File: src/rtl/vend_pkg.sv
// Shared constants and types for the change dispenser: coin values, FSM states
// and the one-hot coin select.
package vend_pkg;

    localparam int COIN_5  = 5;
    localparam int COIN_10 = 10;
    localparam int COIN_25 = 25;

    typedef enum logic [2:0] {
        IDLE,
        SELECT,
        EJECT_WAIT,
        DONE,
        FAULT
    } chg_state_t;

    typedef struct packed {
        logic c25;
        logic c10;
        logic c5;
    } coin_sel_t;

    function automatic int coin_value(input coin_sel_t c);
        return c.c25 ? COIN_25 : c.c10 ? COIN_10 : c.c5 ? COIN_5 : 0;
    endfunction

endpackage

File: src/rtl/change_dispenser_if.sv
// Vending-side and hopper-side signals of the change dispenser.
// low_change exists only when COIN_INVENTORY_EN is defined.
interface change_dispenser_if #(
    parameter int WIDTH = 8
);
    logic             start;
    logic [WIDTH-1:0] credit;
    logic [WIDTH-1:0] price;
    logic             hopper_ack;
    logic             eject_25;
    logic             eject_10;
    logic             eject_5;
    logic             busy;
    logic             done;
    logic [WIDTH-1:0] change_left;
    logic             underflow;
    logic             fault;

`ifdef COIN_INVENTORY_EN
    logic [2:0]       low_change;

    modport slave (
        input  start, credit, price, hopper_ack,
        output eject_25, eject_10, eject_5, busy, done, change_left, underflow, fault, low_change
    );
    modport master (
        output start, credit, price, hopper_ack,
        input  eject_25, eject_10, eject_5, busy, done, change_left, underflow, fault, low_change
    );
`else
    modport slave (
        input  start, credit, price, hopper_ack,
        output eject_25, eject_10, eject_5, busy, done, change_left, underflow, fault
    );
    modport master (
        output start, credit, price, hopper_ack,
        input  eject_25, eject_10, eject_5, busy, done, change_left, underflow, fault
    );
`endif

endinterface

File: src/rtl/edge_detector.sv
// Rising-edge detector: one-cycle pulse on the cycle din goes from 0 to 1.
module edge_detector (
    input  logic clk,
    input  logic reset_n,
    input  logic din,
    output logic rise
);

    logic din_q;

    always_ff @(posedge clk or negedge reset_n) begin
        if (!reset_n) din_q <= 1'b0;
        else          din_q <= din;
    end

    assign rise = din & ~din_q;

endmodule

File: src/rtl/change_dispenser.sv
// Pays out credit-price largest coin first (25/10/5), one eject per hopper ack.
// COIN_INVENTORY_EN adds per-denomination stock counters and low_change flags.
module change_dispenser
    import vend_pkg::*;
#(
    parameter int WIDTH       = 8,
`ifdef COIN_INVENTORY_EN
    parameter int INV_W       = 6,
    parameter int INIT_INV    = 20,
`endif
    parameter int ACK_TIMEOUT = 1000
) (
    input  logic               clk,
    input  logic               reset_n,
    change_dispenser_if.slave  bus
);

    localparam int TW = (ACK_TIMEOUT > 2) ? $clog2(ACK_TIMEOUT) : 1;

    chg_state_t       state, state_nx;
    logic [WIDTH-1:0] left_q, left_nx;
    logic             armed_q, armed_nx;
    coin_sel_t        coin_q, coin_nx;
    coin_sel_t        eject_q, eject_nx;
    logic [TW-1:0]    tmr_q, tmr_nx;
    logic             ack_rise;
    coin_sel_t        avail;
    coin_sel_t        pick;

    edge_detector u_ack_edge (
        .clk     (clk),
        .reset_n (reset_n),
        .din     (bus.hopper_ack),
        .rise    (ack_rise)
    );

`ifdef COIN_INVENTORY_EN
    logic [2:0][INV_W-1:0] inv_q;

    always_ff @(posedge clk or negedge reset_n) begin
        if (!reset_n) begin
            inv_q <= {3{INV_W'(INIT_INV)}};
        end else if (state == EJECT_WAIT && ack_rise) begin
            if (coin_q.c25) inv_q[2] <= inv_q[2] - INV_W'(1);
            if (coin_q.c10) inv_q[1] <= inv_q[1] - INV_W'(1);
            if (coin_q.c5)  inv_q[0] <= inv_q[0] - INV_W'(1);
        end
    end

    assign avail.c25      = (inv_q[2] != '0);
    assign avail.c10      = (inv_q[1] != '0);
    assign avail.c5       = (inv_q[0] != '0);
    assign bus.low_change = {~avail.c25, ~avail.c10, ~avail.c5};
`else
    assign avail = coin_sel_t'(3'b111);
`endif

    // Largest stocked coin that still fits in the remaining change.
    always_comb begin
        pick = '0;
        if (avail.c25 && left_q >= WIDTH'(COIN_25))      pick.c25 = 1'b1;
        else if (avail.c10 && left_q >= WIDTH'(COIN_10)) pick.c10 = 1'b1;
        else if (avail.c5 && left_q >= WIDTH'(COIN_5))   pick.c5  = 1'b1;
    end

    always_ff @(posedge clk or negedge reset_n) begin
        if (!reset_n) begin
            state   <= IDLE;
            left_q  <= '0;
            armed_q <= 1'b0;
            coin_q  <= '0;
            eject_q <= '0;
            tmr_q   <= '0;
        end else begin
            state   <= state_nx;
            left_q  <= left_nx;
            armed_q <= armed_nx;
            coin_q  <= coin_nx;
            eject_q <= eject_nx;
            tmr_q   <= tmr_nx;
        end
    end

    always_comb begin
        state_nx = state;
        left_nx  = left_q;
        armed_nx = armed_q;
        coin_nx  = coin_q;
        eject_nx = '0;
        tmr_nx   = tmr_q;
        case (state)
            IDLE: begin
                if (bus.start) begin
                    state_nx = SELECT;
                    if (bus.credit >= bus.price) begin
                        left_nx  = bus.credit - bus.price;
                        armed_nx = 1'b0;
                    end else begin
                        left_nx  = '0;
                        armed_nx = 1'b1;
                    end
                end
            end
            SELECT: begin
                if (pick != '0) begin
                    coin_nx  = pick;
                    eject_nx = pick;
                    tmr_nx   = '0;
                    state_nx = EJECT_WAIT;
                end else begin
                    state_nx = DONE;
                end
            end
            EJECT_WAIT: begin
                // An ack edge on the last timer cycle still counts.
                if (ack_rise) begin
                    left_nx  = left_q - WIDTH'(coin_value(coin_q));
                    state_nx = SELECT;
                end else if (tmr_q == TW'(ACK_TIMEOUT - 1)) begin
                    state_nx = FAULT;
                end else begin
                    tmr_nx = tmr_q + TW'(1);
                end
            end
            DONE: begin
                armed_nx = 1'b0;
                state_nx = IDLE;
            end
            FAULT:   state_nx = FAULT;
            default: state_nx = IDLE;
        endcase
    end

    // Eject is registered so it lines up with the first EJECT_WAIT cycle.
    assign bus.eject_25    = eject_q.c25;
    assign bus.eject_10    = eject_q.c10;
    assign bus.eject_5     = eject_q.c5;
    assign bus.busy        = (state == SELECT) || (state == EJECT_WAIT);
    assign bus.done        = (state == DONE);
    assign bus.underflow   = (state == DONE) && armed_q;
    assign bus.fault       = (state == FAULT);
    assign bus.change_left = left_q;

endmodule

File: src/flat_wrapper.sv
// flat-port wrapper written by rule: the top's interface ports become plain ports
module change_dispenser_flat import vend_pkg::*;
#(
    parameter int WIDTH       = 8,

    parameter int ACK_TIMEOUT = 1000
)
  (clk, reset_n, bus_start, bus_credit, bus_price, bus_hopper_ack, bus_eject_25, bus_eject_10, bus_eject_5, bus_busy, bus_done, bus_change_left, bus_underflow, bus_fault);
  change_dispenser_if #(.WIDTH(WIDTH)) bus_i ();
  input  logic clk;
  input  logic reset_n;
  input wire logic [$bits(bus_i.start)-1:0] bus_start;
  input wire logic [$bits(bus_i.credit)-1:0] bus_credit;
  input wire logic [$bits(bus_i.price)-1:0] bus_price;
  input wire logic [$bits(bus_i.hopper_ack)-1:0] bus_hopper_ack;
  output wire logic [$bits(bus_i.eject_25)-1:0] bus_eject_25;
  output wire logic [$bits(bus_i.eject_10)-1:0] bus_eject_10;
  output wire logic [$bits(bus_i.eject_5)-1:0] bus_eject_5;
  output wire logic [$bits(bus_i.busy)-1:0] bus_busy;
  output wire logic [$bits(bus_i.done)-1:0] bus_done;
  output wire logic [$bits(bus_i.change_left)-1:0] bus_change_left;
  output wire logic [$bits(bus_i.underflow)-1:0] bus_underflow;
  output wire logic [$bits(bus_i.fault)-1:0] bus_fault;
  assign bus_i.start = bus_start;
  assign bus_i.credit = bus_credit;
  assign bus_i.price = bus_price;
  assign bus_i.hopper_ack = bus_hopper_ack;
  assign bus_eject_25 = bus_i.eject_25;
  assign bus_eject_10 = bus_i.eject_10;
  assign bus_eject_5 = bus_i.eject_5;
  assign bus_busy = bus_i.busy;
  assign bus_done = bus_i.done;
  assign bus_change_left = bus_i.change_left;
  assign bus_underflow = bus_i.underflow;
  assign bus_fault = bus_i.fault;
  change_dispenser #(.WIDTH(WIDTH), .ACK_TIMEOUT(ACK_TIMEOUT)) u_core (.clk(clk), .reset_n(reset_n), .bus(bus_i));
endmodule
File: config.mk
export PLATFORM = asap7
export DESIGN_NAME = change_dispenser_flat
export DESIGN_NICKNAME = d
export VERILOG_FILES = /design/src/rtl/vend_pkg.sv /design/src/rtl/change_dispenser_if.sv /design/src/rtl/edge_detector.sv /design/src/rtl/change_dispenser.sv /design/src/flat_wrapper.sv
export SDC_FILE = /design/constraint.sdc
export NUM_CORES = 1
export LEC_CHECK = 0
export ABC_AREA = 1
export BUFFER_PORTS_ARGS = -buffer_cell BUFx2_ASAP7_75t_R
export CORE_MARGIN = 1.2
export CORE_UTILIZATION = 40
export CORNER = BC
export DETAILED_ROUTE_END_ITERATION = 10
export GPL_TIMING_DRIVEN = 0
export PLACE_DENSITY = 0.71
export SLEW_MARGIN = 20
export SYNTH_ARGS = -nofsm -noshare
export SYNTH_HDL_FRONTEND = slang
export SYNTH_SLANG_ARGS = --single-unit
File: constraint.sdc
# times in ps, capacitances in fF
create_clock -name clk -period 290 [get_ports clk]
set_input_delay 14.5 -clock clk [delete_from_list [all_inputs] [get_ports clk]]
set_output_delay 14.5 -clock clk [all_outputs]
set_load 0.5 [all_outputs]
==> summary.md, run 1 <==
| Metric | Value |
|---|---|
| CTS sink count | 29 |
| Routed length per instance | between 1 and 1.5 µm |
| Worst-path clk slew | 20 ps |
| Netlist cell types | 32 |
| Final Cycle Share | about 85% |
| Reg2reg start | u_core.coin_q[2] |
| Slowest stage cell on the critical path | DFFASRHQNx1 |
| Worst EP required | approximately 310 ps |
| Crit end category | flip-flop |
| Die width | about 12 µm |
| Achievable Freq | a little over 4000 MHz |
| Critical Path End | u_core.bus.change_left[4] |
| Most frequent cell after synthesis | INVx1 |
| Largest net degree at the start of global routing | 30 |
| Setup Buffers After CTS | 0 |
| H-Tree Depth | 2 |
| Leak | 23.1 nW |
| Mapped Avg Cell Area | about 0.12 µm² |
| Vias post-DR | 2536 |
| Crit path from | u_core.coin_q[2] |
| WL final | approximately 610 µm |
| CTS tree | built |
| Worst slew pin tran | 96.9 ps |
| Critical path arrival | 269 ps |
| Site Rows | 35 |
| First-pass GRT wire length | approximately 1.1 mm |
| Top cell type's share of synthesized area | ~30% |
| CP Cell Sequence | BUFx6f > INVx1 > AO21x1 > NAND2x1 > FAx1 > INVx1 > AOI21x1 > XOR2x2 > AOI21x1 > AOI21x1 |
| Crit-path max cell delay | ~45 ps |
| Setup slack, reg-to-reg | between 40 and 50 ps |
| Area grow syn2layout | 17.9% |
| Area leader, netlist | DFFASRHQNx1 |
| Commonest cells in the netlist | INVx1, NAND2x1, AOI21x1 |
| Cell Area, Synth | about 37 µm² |
| Skew final | 2.66 ps |
| # DRC | 0 |
| Synth Instances | 300 |
| Cell family with most CP delay | compound AO/OA/AOI/OAI gates |
| RePlAce Congestion | ~0.55 |
| Final #Nets | 396 |
| Clk Tree Root Cell | BUFx2 |
| Synth warnings | 1 |
| TritonCTS buffer count | 5 |
| Post-route non-filler standard cell count | between 400 and 500 |
| Congestion Overflow GR | 0 |
| Instance count on the critical path | 10 |
| Vias/cell | approximately 5.7 |
| Placed Cells | between 400 and 500 |
| Synth top area cells | DFFASRHQNx1, AOI21x1, NAND2x1 |
| Clock latency on the worst-skew pair | ~36 ps |
| Final Slew Violations | 0 |
| DR iter-0 viols | 29 |
| Core area | between 90 and 100 µm² |
| Drt first pass iters | 2 |
| Status | finished clean |
| Post-DP HPWL | around 520 µm |
| # setup viols final | 0 |
| Vert. Die Dim | 12.0 µm |
| CP dominant cell by count | AOI21x1 |
| IO Port Bufs | 34 |
| Maximum clock path buffer count | 2 |
| Sum of negative setup slack | 0 ps |
| Initial Util | about 41% |
| Worst reg2reg path endpoint | u_core.bus.change_left[4] |
| Post-layout min period | between 200 and 250 ps |
| PostCTS Resize Cnt | 0 |
| Fraction of layout cells with a size suffix above 1 | just over 30% |
| Tot GR Track Use | under 10% |
| Element type at the critical path start | flip-flop |
| Synthesized flop and latch total | 29 |
| CP Buf/Inv Count | 3 |
| Max Cap Viol | 0 |
| Sequential-to-total area share from yosys stat | 29.7% |
| Vias in the first global route | about 2500 |
| CP Max Fanout | 6 |
| Ys flop type | DFFASRHQNx1 |
| RSZ-0062 raised after global routing | no |
| Worst VDD drop | 5550 µV |
| Setup CP Type | reg2reg |
| Cell count of the worst reg-to-reg path | 10 |
| ANT cells | 0 |
| Boundary pin count | 35 |
| Final ANT Viol Nets | 0 |
| Slew margin rel. | 69.7% |
| Post-synth ARST share | between 90% and 100% |
| Final Hold Viols | 0 |
| Die Footprint | ~140 µm² |
| Hold WC Path Type | in2async |
| Pwr per Cell Area | around 25000 mW/mm² |
==> layout make-up <==
| cell class | count | area, µm² |
|---|---|---|
| Buffer | 8 | 0.846 |
| Clock buffer | 8 | 0.583 |
| Fill cell | 491 | 46.6 |
| Inverter | 51 | 2.29 |
| Multi-Input combinational cell | 211 | 22.9 |
| Sequential cell | 29 | 11.0 |
| Tap cell | 70 | 2.04 |
| Tie cell | 29 | 1.27 |
| Timing Repair Buffer | 38 | 2.77 |
==> layer usage <==
layer	routed length (µm)	global-route usage, %	part of all wire, %
M2	245	11.9	40
M4	48	1.68	7.8
M3	300	11.2	49
M5	19	1.81	3.1
M7	0	0	0
M6	0	0	0
==> flip-flops by register name, indices dropped and copies added (netlist names) <==
register and cells:
u_core.bus.eject_5 1, u_core.state 3, u_core.bus.eject_25 1, u_core.bus.eject_10 1, u_core.armed_q 1, u_core.coin_q 3
u_core.bus.change_left 8, u_core.u_ack_edge.din_q 1, u_core.tmr_q 10
==> cells by family after synthesis <==
family	after synthesis	share of synthesized area (%)
AND/OR/NAND/NOR	108	28.0
AO/OA/AOI/OAI	82	24.5
buffers and inverters	59	8.45
flip-flops	29	29.7
XOR/XNOR	17	7.35
adder cells (fa/ha/maj)	4	2.01
other	1	0.118
==> where the power goes <==
group	leakage (nW)	total, mW	internal, mW	switching [mW]
clock	0.348	0.0859	0.0362	0.0497
sequential	3.16	0.249	0.190	0.0595
combinational	19.6	0.774	0.337	0.436
total	23.1	1.11	0.563	0.546
==> worst min path at each step <==
| stage | from | end | slack [ps] | cells after the start |
|---|---|---|---|---|
| after floorplan | reset_n | u_core.armed_q | -2 | 0 |
| after global placement | bus_hopper_ack | u_core.u_ack_edge.din_q | 16 | 1 |
| after detailed placement | bus_hopper_ack | u_core.u_ack_edge.din_q | 17 | 1 |
| after CTS | bus_start | u_core.state[0] | 1 | 4 |
| after global routing | bus_start | u_core.state[2] | 0.7 | 4 |
| final | reset_n | u_core.tmr_q[4] | 2 | 2 |
==> layout by cell type (no fill, tap or decap), types with 11 or more instances in the layout <==
master | Yosys | final
AND2x2 | 14 | 14
AND3x1 | 11 | 11
AO21x1 | 14 | 14
AOI21x1 | 30 | 30
BUFx2 | 3 | 49
DFFASRHQNx1 | 29 | 29
INVx1 | 47 | 47
NAND2x1 | 35 | 35
NOR2x1 | 29 | 29
OA21x2 | 12 | 12
OAI21x1 | 19 | 19
TIEHIx1 | 1 | 29
XOR2x2 | 12 | 12
==> metrics by stage <==
step                hold WS (ps)  instance area (µm²)  setup WS, ps  util, %  total power, mW
floorplan                  -2.40                 38.3          60.1        -            0.920
global placement            16.5                 42.8          48.5     47.4             1.02
detailed placement          16.5                 42.8          47.0     47.4             1.03
CTS                        0.987                 43.7          42.7     48.4             1.12
global route               0.695                 43.7          34.4     48.4             1.16
finish                      1.74                 43.7          44.4     48.4             1.11
==> what timing repair did <==
item	in CTS	in global routing
hold endpoints to repair	30	0
hold buffers	4	0
endpoints found under the setup margin	0	0
Power figures use the tool's default switching activity.
==> inputs of run 2 (changes only) <==
Clock period 290 ps to 227 ps, I/O delays scaled along.
==> run 2 against run 1 <==
Net effect: combinational power increased by 30%; register-to-register slack lost 36 ps; sequential power increased by 28%; non-clock buffer count rose by 5; sequential share of layout area shrank 0.31 points; critical path depth stayed put; via count increased by 2.8%; final cell count is 0.90% higher; clock skew up 0.82 ps; die area did not move; critical path type unchanged; largest cell class unchanged; highest routed layer unchanged.
==> summary.md, run 2 (synthesized netlist as in run 1, its figures left out) <==
| Metric | Value |
|---|---|
| Die width | approximately 12 µm |
| Worst reg2reg path endpoint | u_core.bus.change_left[4] |
| Site Rows | 35 |
| Skew final | ~3.5 ps |
| Leak | around 24 nW |
| Post-DP HPWL | 520 µm |
| CP Max Fanout | 6 |
| Hold WS | roughly 3.6 ps |
| IO Port Bufs | 34 |
| Vert. Die Dim | between 10 and 15 µm |
| Commonest non-fill, non-tap cell in the layout | BUFx2 |
| Crit end category | flip-flop |
| CTS tree | built |
| Worst-path clk slew | a little over 20 ps |
| RSZ-0062 raised after global routing | no |
| Core area | approximately 90 µm² |
| Boundary pin count | 35 |
| Final ANT Viol Nets | 0 |
| Dpl cell area | around 43 µm² |
| Finished Cell Area | ~44 µm² |
| DR iter-0 viols | 56 |
| Routed length per instance | about 1.4 µm |
| Setup slack, reg-to-reg | 9 ps |
| First-pass GRT wire length | ~1.1 mm |
| Cell count of the worst reg-to-reg path | 10 |
| Vias/cell | 5.82 |
| CTS sink count | 29 |
| Worst slew pin tran | approximately 66 ps |
| Max FFs per register | 10 |
| Worst VDD drop | about 8000 µV |
| Area grow syn2layout | 19.3% |
| Crit path from | u_core.coin_q[2] |
| Critical path arrival | approximately 240 ps |
| Post-layout min period | roughly 220 ps |
| # DRC | 0 |
| TritonCTS buffer count | 5 |
| Setup CP Type | reg2reg |
| Pwr per Cell Area | roughly 33000 mW/mm² |
| Tot GR Track Use | 5.68% |
| Hold WC Path Type | in2async |
| Fraction of layout cells with a size suffix above 1 | between 30% and 40% |
| Critical Path End | u_core.bus.change_left[4] |
| Filler instances | around 520 |
| Reg with most FFs | u_core.tmr_q |
| Achievable Freq | 4580 MHz |
| Reg2reg start | u_core.coin_q[2] |
| Worst EP required | roughly 250 ps |
| Maximum clock path buffer count | 2 |
| Element type at the critical path start | flip-flop |
| Clk Tree Root Cell | BUFx2 |
| Vias post-DR | ~2600 |
| RePlAce Congestion | 0.547 |
| Die Footprint | 145 µm² |
| Slew margin rel. | between 70% and 80% |
| Status | finished clean |
| # setup viols final | 0 |
| Final Hold Viols | 0 |
| Most frequent cells in the layout | BUFx2, INVx1, NAND2x1 |
| H-Tree Depth | 2 |
| Sum of negative setup slack | 0 ps |
| Vias in the first global route | 2521 |
| WL final | 638 µm |
| Max Cap Viol | 0 |
| Drt first pass iters | 4 |
| Largest net degree at the start of global routing | 21 |
| Clock latency on the worst-skew pair | roughly 37 ps |
| Initial Util | ~41% |
| Final Slew Violations | 0 |
| Final #Nets | about 400 |
| Congestion Overflow GR | 0 |
| Final Cycle Share | a little over nine tenths |
| ANT cells | 0 |
-- run 2: changes by cell type in the layout (fill, tap and decap cells not counted), sizes merged --
cell  delta
BUF      +4
-- run 2: worst min path at each step --
stage	to	slack (ps)	depth (start not counted)
3_5_place_dp	u_core.u_ack_edge.din_q	13	1
5_1_grt	u_core.tmr_q[6]	3	3
3_3_place_gp	u_core.u_ack_edge.din_q	13	1
2_1_floorplan	u_core.armed_q	-6	0
4_1_cts	u_core.tmr_q[6]	4	3
6_report	u_core.tmr_q[6]	4	3
-- run 2: report_power, final --
group / switching (mW) / internal (mW) / total [mW]
sequential: 0.0762 / 0.242 / 0.318
combinational: 0.566 / 0.445 / 1.01
clock: 0.0647 / 0.0549 / 0.120
-- run 2: worst max-delay path, stage by stage (launching register included) --
cell	delay, ps
DFFASRHQNx1	45
BUFx6f	18
INVx3	9
AO21x2	25
NAND2x2	12
FAx1	26
INVx1	15
AOI21x1	10
XOR2x2	26
AOI21x1	8
AOI21x1	10
-- run 2: what timing repair did --
item                                    4_1_cts  5_1_grt
endpoints found under the setup margin        4        2
hold buffers                                  7        0
endpoints found under the hold margin        32        0
setup buffers                                 1        1
resized for setup                             4        2
pin swaps                                     2        2
-- run 2: metal layers --
| metal | part of all wire [%] | vias to the layer above | wire (µm) | global-route usage, % |
|---|---|---|---|---|
| M1 | - | 1069 | - | - |
| M2 | 39 | 1406 | 248 | 12.4 |
| M3 | 50 | 111 | 321 | 11.9 |
| M4 | 7.8 | 22 | 50 | 1.54 |
| M5 | 2.8 | 0 | 18 | 1.64 |
| M6 | 0 | 0 | 0 | 0 |
| M7 | 0 | - | 0 | 0 |
-- run 2: area by class of cell --
| cell class | count | area [µm²] | area share (%) |
|---|---|---|---|
| multi-input cells | 211 | 23.0 | 51.9 |
| flip-flops and latches | 29 | 11.0 | 24.8 |
| repair buffers | 43 | 3.16 | 7.15 |
| inverters | 51 | 2.32 | 5.24 |
| well taps | 70 | 2.04 | 4.61 |
| tie cells | 29 | 1.27 | 2.87 |
| plain buffers | 8 | 0.875 | 1.98 |
| clock buffers | 7 | 0.612 | 1.38 |
-- run 2: per-stage QoR --
step / total power [mW] / utilization (%) / setup slack, ps / cells
2_1_floorplan: 1.17 / - / 0.644 / 328
3_3_place_gp: 1.31 / 47.4 / -10.7 / 432
3_5_place_dp: 1.31 / 47.4 / -11.7 / 432
4_1_cts: 1.45 / 48.9 / 2.07 / 447
5_1_grt: 1.51 / 49.0 / 0.449 / 448
6_report: 1.45 / 49.0 / 8.77 / 448
